==> src/rtl/burst_addr_gen.sv <==
// Burst address generator: accepts one burst request, waits a fixed number of
// cycles, then emits one line address per beat (incrementing or wrapping).
module burst_addr_gen #(
  parameter  int ADDR      = 22,
  parameter  int DATA      = 5,
  parameter  int WAIT      = 10,
  parameter  int BURST_MAX = 8,
  localparam int LW        = $clog2(BURST_MAX)
) (
  input  logic            clk,
  input  logic            rst,
  input  logic            req_valid,
  output logic            req_ready,
  input  logic [ADDR-1:0] req_addr,
  input  logic [LW-1:0]   req_len,
  input  logic            req_wrap,
  input  logic            flush,
  input  logic            out_ready,
  output logic            rdy,
  output logic [DATA-1:0] data,
  output logic [ADDR-1:3] newaddr,
  output logic            done
);

  localparam int LINE_W = ADDR - 3;
  localparam int WC     = (WAIT > 1) ? $clog2(WAIT + 1) : 1;

  typedef enum logic [1:0] {IDLE, WAITING, BEAT} state_t;

  state_t            state, state_next;
  logic [LINE_W-1:0] line_q;
  logic [LW-1:0]     len_q;
  logic              wrap_q;
  logic [LW-1:0]     idx;
  logic [WC-1:0]     wcnt;

  logic              accept;
  logic              xfer;
  logic              last;
  logic [LW:0]       len_p1;
  logic              pow2;
  logic [LINE_W-1:0] mask;
  logic [LINE_W-1:0] sum;
  logic              unused_addr_lsb;

  assign unused_addr_lsb = ^req_addr[2:0];

  // State register.
  always_ff @(posedge clk or posedge rst) begin
    if (rst) state <= IDLE;
    else     state <= state_next;
  end

  // Next-state decode and handshake outputs; flush wins over a beat transfer.
  always_comb begin
    state_next = state;
    req_ready  = (state == IDLE);
    rdy        = (state == BEAT);
    accept     = (state == IDLE) && req_valid;
    xfer       = (state == BEAT) && out_ready;
    last       = (idx == len_q);
    done       = xfer && last && !flush;
    case (state)
      IDLE:    if (req_valid) state_next = (WAIT == 0) ? BEAT : WAITING;
      WAITING: begin
        if (flush)                 state_next = IDLE;
        else if (wcnt == WC'(1))   state_next = BEAT;
      end
      BEAT: begin
        if (flush)                 state_next = IDLE;
        else if (xfer && last)     state_next = IDLE;
      end
      default:                     state_next = IDLE;
    endcase
  end

  // Request capture, wait countdown and beat index.
  always_ff @(posedge clk or posedge rst) begin
    if (rst) begin
      line_q <= '0;
      len_q  <= '0;
      wrap_q <= 1'b0;
      idx    <= '0;
      wcnt   <= '0;
    end else if (accept) begin
      line_q <= req_addr[ADDR-1:3];
      len_q  <= req_len;
      wrap_q <= req_wrap;
      idx    <= '0;
      wcnt   <= WC'(WAIT);
    end else if (!flush) begin
      if (state == WAITING) wcnt <= wcnt - WC'(1);
      if (xfer)             idx  <= idx + LW'(1);
    end
  end

  // Wrapping only when len+1 is a power of two: then len itself is the mask
  // of the low address bits that roll over; otherwise plain increment.
  always_comb begin
    len_p1 = (LW+1)'(len_q) + (LW+1)'(1);
    pow2   = ((len_p1 & (LW+1)'(len_q)) == '0);
    mask   = LINE_W'(len_q);
    sum    = line_q + LINE_W'(idx);
  end

  assign newaddr = (wrap_q && pow2) ? ((line_q & ~mask) | (sum & mask)) : sum;
  assign data    = DATA'(idx);

endmodule

==> config.mk <==
export PLATFORM = ihp-sg13g2
export DESIGN_NAME = burst_addr_gen
export DESIGN_NICKNAME = d
export VERILOG_FILES = /design/src/rtl/burst_addr_gen.sv
export SDC_FILE = /design/constraint.sdc
export NUM_CORES = 1
export LEC_CHECK = 0
export BUFFER_PORTS_ARGS = -buffer_cell sg13g2_buf_4
export CORE_ASPECT_RATIO = 1.4
export CORE_MARGIN = 35
export CORE_UTILIZATION = 56
export DETAILED_ROUTE_END_ITERATION = 6
export PLACE_DENSITY = 0.9
export SLEW_MARGIN = 10
export SYNTH_ARGS = -nofsm -noshare
export SYNTH_HDL_FRONTEND = slang
export SYNTH_SLANG_ARGS = --single-unit
==> constraint.sdc <==
create_clock -name clk -period 2.6 [get_ports clk]
set_input_delay 0.52 -clock clk [delete_from_list [all_inputs] [get_ports clk]]
set_output_delay 0.52 -clock clk [all_outputs]
set_load 0.1 [all_outputs]
==> results.json, run 1 <==
{
  "ff2ff_setup_slack_ps": 1390,
  "drive_gt1_frac": 0.281,
  "drt_iter0_markers": 70,
  "num_antenna_cells": 0,
  "hpwlAfterDp_um": 6020,
  "crit_type": "register to output pin",
  "syn-cell-area_mm2": 0.00315,
  "critPathTopFamily": "simple AND/OR/NAND/NOR gates",
  "place_ws_ps": 699,
  "cts.hold.buffers_added": 0,
  "p_per_area_mw_per_mm2": 419,
  "num_vias": 1346,
  "cp_max_fo": 7,
  "synth_compound_area_frac": 0.0242,
  "yosys.area_share.simple": 0.187,
  "syn_area_per_cell_um2": 19.1,
  "tightest_slew_ps": 352,
  "nets": 264,
  "cp.arrival_ps": 1610,
  "ant_nets": 0,
  "worstSetupStartpointType": "register",
  "synthXorXnorAreaFrac": 0.138,
  "htreeDepth": 3,
  "grt_pass1_vias": 1416,
  "post_dp_cell_area_mm2": 0.00394,
  "seqPwrFrac": 0.515,
  "yosys_most_used_dff": "dfrbpq_1",
  "slew_headroom": 0.860,
  "drc": 0,
  "min-delay-start": "line_q[18]$_DFFE_PP0P_",
  "hold_violations": 0,
  "pwr-share-comb": 0.348,
  "post_cts_resized": 0,
  "cts_tree": "built",
  "dieArea_mm2": 0.0212,
  "hold-worst-slack_ps": 339,
  "swShare": 0.329,
  "initial_utilization": 0.602,
  "fin_crit_ps": 2130,
  "drv_fanout": 0,
  "drv_cap": 0,
  "io_buffers": 52,
  "postCtsSetupBuffers": 0,
  "irDropWorstVdd_v": 0.00255,
  "clkTransAtPathRegs_ps": 40,
  "cp_cell_sequence": "or2_1 > a221oi_1 > nor3_2 > buf_1 > nand4_1 > xnor2_1 > buf_4",
  "yosysTopAreaCell": "dfrbpq_1",
  "finalSetupViolations": 0,
  "crit_buf_inv": 2,
  "cp.required_ps": 2080,
  "via_per_inst": 5.83,
  "ys_warn_count": 1,
  "fin_setup_tns_ps": 0,
  "cp-end-kind": "output pin",
  "hold_path_depth": 1,
  "cts_max_path_buffers": 2,
  "seqCellArea_mm2": 0.00157,
  "cts_num_sinks": 32,
  "grt_overflow": 0,
  "design_area_mm2": 0.00407,
  "die_w_um": 133,
  "design_power_total_w": 0.00170,
  "finalMaxSlewViolations": 0,
  "fin_worst_skew_ps": 1.89,
  "crit_path_max_incr_delay_ps": 270,
  "grt_pass1_wl_um": 10400,
  "grt.total_usage": 0.0457,
  "intPower_w": 0.00114,
  "coreArea_mm2": 0.00523,
  "synthMuxAreaShare": 0.133,
  "multi_input_area_mm2": 0.00152,
  "antenna_found_initial": 0,
  "p_leak_nw": 103,
  "synth_cell_type_count": 29,
  "r2r_end": "line_q[14]$_DFFE_PP0P_",
  "status": "completed",
  "die_h_um": 159,
  "wl_per_cell_um": 30.7,
  "nWellTaps": 0,
  "rows": 22,
  "synth_comb_area_leader": "simple AND/OR/NAND/NOR gates",
  "fillers": 225,
  "synth-seq-cells": 32,
  "fin_ws_ps": 472,
  "dr.pass1.iters": 4,
  "area_growth_pct": 29.2,
  "grt_max_degree": 9,
  "routed_wl_um": 7090,
  "num_io_pins": 58,
  "reg2reg_from": "state[1]$_DFFE_PP0P_",
  "ys_seq_area_frac": 0.498,
  "r2r_cells": 5,
  "netlist_instances": 165,
  "fin_crit_sh": 0.819,
  "place.gp.congestion": 0.529,
  "fmax_ghz": 0.470,
  "synth.area.top_cells": "dfrbpq_1 50%, mux2_1 13%, xnor2_1 8.8%",
  "cp_slowest_cell": "dfrbpq_1",
  "synthTopCellsByCount": "32 x dfrbpq_1, 22 x mux2_1, 19 x xnor2_1",
  "synth.top_cell.area_share": 0.498,
  "p_clk_frac": 0.137,
  "rsz0062_at_grt": "no",
  "cts_root_buffer": "buf_4",
  "clk_latency_ps": 210,
  "min_path_type": "register to register",
  "p_switching_w": 0.000561,
  "cts_buffers": 9,
  "hold_end": "line_q[18]$_DFFE_PP0P_",
  "yosysMostFrequentCell": "dfrbpq_1"
}
-- cells in the final DEF, fill, tap and decap left out --
master and n:
inv_1 3, a21oi_1 1, dfrbpq_1 32, or2_1 1
a22oi_1 2, xor2_1 11, nor2b_1 2, nor3_1 2
nor2_1 16, buf_1 9, o21ai_1 2, mux2_2 1
tielo 2, a21o_1 1, nand4_1 3, nand3b_1 2
nand2_1 10, mux2_1 22, and2_1 7, buf_4 61
a221oi_1 1, nand3_1 8, nand2b_1 5, and3_1 3
nor3_2 1, xnor2_1 19, and2_2 1, or4_1 2
nor4_2 1
-- area by class of cell --
type,count,share of cell area
multi-input cells,124,0.374
repair buffers,61,0.202
tie cells,2,0.00357
clock buffers,9,0.0321
inverters,3,0.00401
flip-flops and latches,32,0.385
-- per-stage QoR --
stage	util	instances
2_1_floorplan	-	166
3_3_place_gp	0.753	222
3_5_place_dp	0.753	222
4_1_cts	0.778	231
5_1_grt	0.778	231
6_report	0.778	231
-- metal layers --
metal	part of all wire	wire (µm)	track usage	up-vias
Metal4	0.016	114	0	0
Metal2	0.58	4130	0.121	608
Metal1	-	-	-	714
Metal5	0	0	0	-
Metal3	0.40	2840	0.0670	24
-- logic make-up (layout without fill, tap and decap cells) --
family	after synthesis	in the layout
flip-flops	32	32
multiplexers	23	23
buffers and inverters	8	73
AO/OA/AOI/OAI	7	7
XOR/XNOR	30	30
AND/OR/NAND/NOR	64	64
other	1	2
-- power groups by stage --
stage,combinational [W],clock [W],sequential (W)
global placement,0.000587,0,0.000878
CTS,0.000601,0.000241,0.000879
finish,0.000594,0.000233,0.000878
global route,0.000621,0.000259,0.000888
detailed placement,0.000599,0,0.000885
floorplan,0.000441,0,0.000864
-- worst max-delay path by stage --
| stage | depth (start not counted) | endpoint | startpoint | slack (ps) |
|---|---|---|---|---|
| after floorplan | 5 | newaddr[13] | idx[1]$_DFFE_PP0P_ | 190 |
| after global placement | 6 | newaddr[16] | idx[1]$_DFFE_PP0P_ | 760 |
| after detailed placement | 7 | newaddr[20] | idx[1]$_DFFE_PP0P_ | 700 |
| after CTS | 7 | newaddr[20] | idx[1]$_DFFE_PP0P_ | 450 |
| after global routing | 6 | newaddr[13] | idx[1]$_DFFE_PP0P_ | 340 |
| final | 7 | newaddr[20] | idx[1]$_DFFE_PP0P_ | 470 |
-- sequential cells by signal (all words and copies together), names as in the netlist --
name    count
idx         3
wrap_q      1
state       2
len_q       3
wcnt        4
line_q     19
No activity file was read; power rests on OpenSTA's default activity.
==> run 2, diff against run 1 <==
--- a/config.mk
+++ b/config.mk
@@ -8,9 +8,9 @@
 export BUFFER_PORTS_ARGS = -buffer_cell sg13g2_buf_4
 export CORE_ASPECT_RATIO = 1.4
 export CORE_MARGIN = 35
-export CORE_UTILIZATION = 56
+export CORE_UTILIZATION = 52
 export DETAILED_ROUTE_END_ITERATION = 6
-export PLACE_DENSITY = 0.9
+export PLACE_DENSITY = 0.84
 export SLEW_MARGIN = 10
 export SYNTH_ARGS = -nofsm -noshare
 export SYNTH_HDL_FRONTEND = slang
==> constraint.sdc (replaced) <==
create_clock -name clk -period 2.1 [get_ports clk]
set_input_delay 0.42 -clock clk [delete_from_list [all_inputs] [get_ports clk]]
set_output_delay 0.42 -clock clk [all_outputs]
set_load 0.1 [all_outputs]
==> results.json, run 2 (synthesized netlist as in run 1, its figures left out) <==
{
  "io_buffers": 52,
  "cts.hold.buffers_added": 0,
  "die_w_um": 136,
  "r2r_end": "line_q[10]$_DFFE_PP0P_",
  "pwr-share-comb": 0.343,
  "crit_type": "register to output pin",
  "p_switching_w": 0.000711,
  "antenna_found_initial": 0,
  "drive_gt1_frac": 0.291,
  "finalMaxSlewViolations": 0,
  "fin_setup_tns_ps": 0,
  "cts_max_path_buffers": 2,
  "largest_register_ffs": 19,
  "cts_tree": "built",
  "swShare": 0.330,
  "rows": 23,
  "worstSetupStartpointType": "register",
  "post_dp_cell_area_mm2": 0.00394,
  "min-delay-start": "line_q[18]$_DFFE_PP0P_",
  "design_power_total_w": 0.00215,
  "fin_crit_ps": 1970,
  "nWellTaps": 0,
  "cts_buffers": 9,
  "worstSetupStartpoint": "line_q[3]$_DFFE_PP0P_",
  "hpwlAfterDp_um": 5930,
  "cts_num_sinks": 32,
  "p_leak_nw": 131,
  "rsz0062_at_grt": "no",
  "fillers": 240,
  "cts_root_buffer": "buf_4",
  "r2r_cells": 5,
  "fin_crit_sh": 0.937,
  "layout_common_cells": "61 x buf_4, 29 x dfrbpq_1, 22 x mux2_1",
  "slew_headroom": 0.897,
  "dr.pass1.iters": 6,
  "num_io_pins": 58,
  "grt.total_usage": 0.0448,
  "htreeDepth": 3,
  "nets": 265,
  "fmax_ghz": 0.508,
  "routed_wl_um": 7150,
  "clk_latency_ps": 220,
  "hold_path_depth": 1,
  "drc": 0,
  "ant_nets": 0,
  "irDropWorstVdd_v": 0.00571,
  "design_area_mm2": 0.00414,
  "min_path_type": "register to register",
  "drv_cap": 0,
  "coreArea_mm2": 0.00568,
  "p_clk_frac": 0.152,
  "multi_input_area_mm2": 0.00152,
  "hold_end": "line_q[18]$_DFFE_PP0P_",
  "cp.required_ps": 1680,
  "grt_pass1_vias": 1383,
  "dieArea_mm2": 0.0220,
  "via_per_inst": 5.60,
  "die_h_um": 162,
  "area_growth_pct": 31.3,
  "final_common_cell": "buf_4",
  "drt_iter0_markers": 69,
  "reg2reg_from": "state[1]$_DFFE_PP0P_",
  "ff2ff_setup_slack_ps": 790,
  "post_cts_resized": 0,
  "grt_overflow": 0,
  "cp_max_fo": 7,
  "reg_top3": "line_q: 19 flops, wcnt: 4 flops",
  "initial_utilization": 0.555,
  "seqPwrFrac": 0.506,
  "grt_max_degree": 9,
  "regMostFlops": "line_q",
  "finalSetupViolations": 0,
  "wl_per_cell_um": 30.2,
  "tightest_slew_ps": 259,
  "seqCellArea_mm2": 0.00157,
  "clkTransAtPathRegs_ps": 40,
  "num_vias": 1327,
  "hold_violations": 0,
  "postCtsSetupBuffers": 0,
  "num_antenna_cells": 0,
  "status": "completed",
  "intPower_w": 0.00144,
  "fin_worst_skew_ps": 1.92,
  "p_per_area_mw_per_mm2": 521,
  "grt_pass1_wl_um": 10200,
  "place.gp.congestion": 0.543,
  "drv_fanout": 0,
  "cp.arrival_ps": 1550,
  "cp-end-kind": "output pin"
}
run 2: per-layer routing:
layer	vias to the layer above	GRT usage	wire [µm]
Metal5	-	0	0
Metal4	0	0	67
Metal3	17	0.0668	2970
Metal2	586	0.117	4110
Metal1	724	-	-
run 2: power by group through the flow:
stage | clock, W | sequential, W | combinational [W]
final | 0.000327 | 0.00109 | 0.000738
after global routing | 0.000361 | 0.00110 | 0.000770
after CTS | 0.000332 | 0.00109 | 0.000743
after detailed placement | 0 | 0.00110 | 0.000740
after global placement | 0 | 0.00109 | 0.000726
after floorplan | 0 | 0.00107 | 0.000546
run 2: worst max-delay path by stage:
| stage | end | slack (ps) | cells past startpoint |
|---|---|---|---|
| 2_1_floorplan | newaddr[20] | 8 | 5 |
| 3_3_place_gp | newaddr[16] | 370 | 6 |
| 3_5_place_dp | newaddr[15] | 320 | 6 |
| 4_1_cts | newaddr[15] | 70 | 6 |
| 5_1_grt | newaddr[13] | 30 | 7 |
| 6_report | newaddr[15] | 130 | 7 |
run 2: critical path: stages, from the launching register on:
cell and delay (ps):
dfrbpq_1 230, and3_1 190, nand3_1 150, nor4_2 200, buf_8 130, nand3_1 120
xnor2_1 110, buf_4 190
run 2: layout make-up:
class	count	share of cell area
multi-input combinational	124	0.368
clock buffer	14	0.0404
sequential	32	0.380
inverter	3	0.00395
tie	2	0.00351
timing repair buffer	62	0.204
run 2: stage by stage:
step                      hold slack, ps  setup slack, ps  std cells  utilization
after floorplan                      301             7.72        166            -
after global placement               311              370        222        0.695
after detailed placement             327              324        222        0.695
after CTS                            338             67.6        236        0.724
after global routing                 348             30.8        237        0.729
final                                335              132        237        0.729
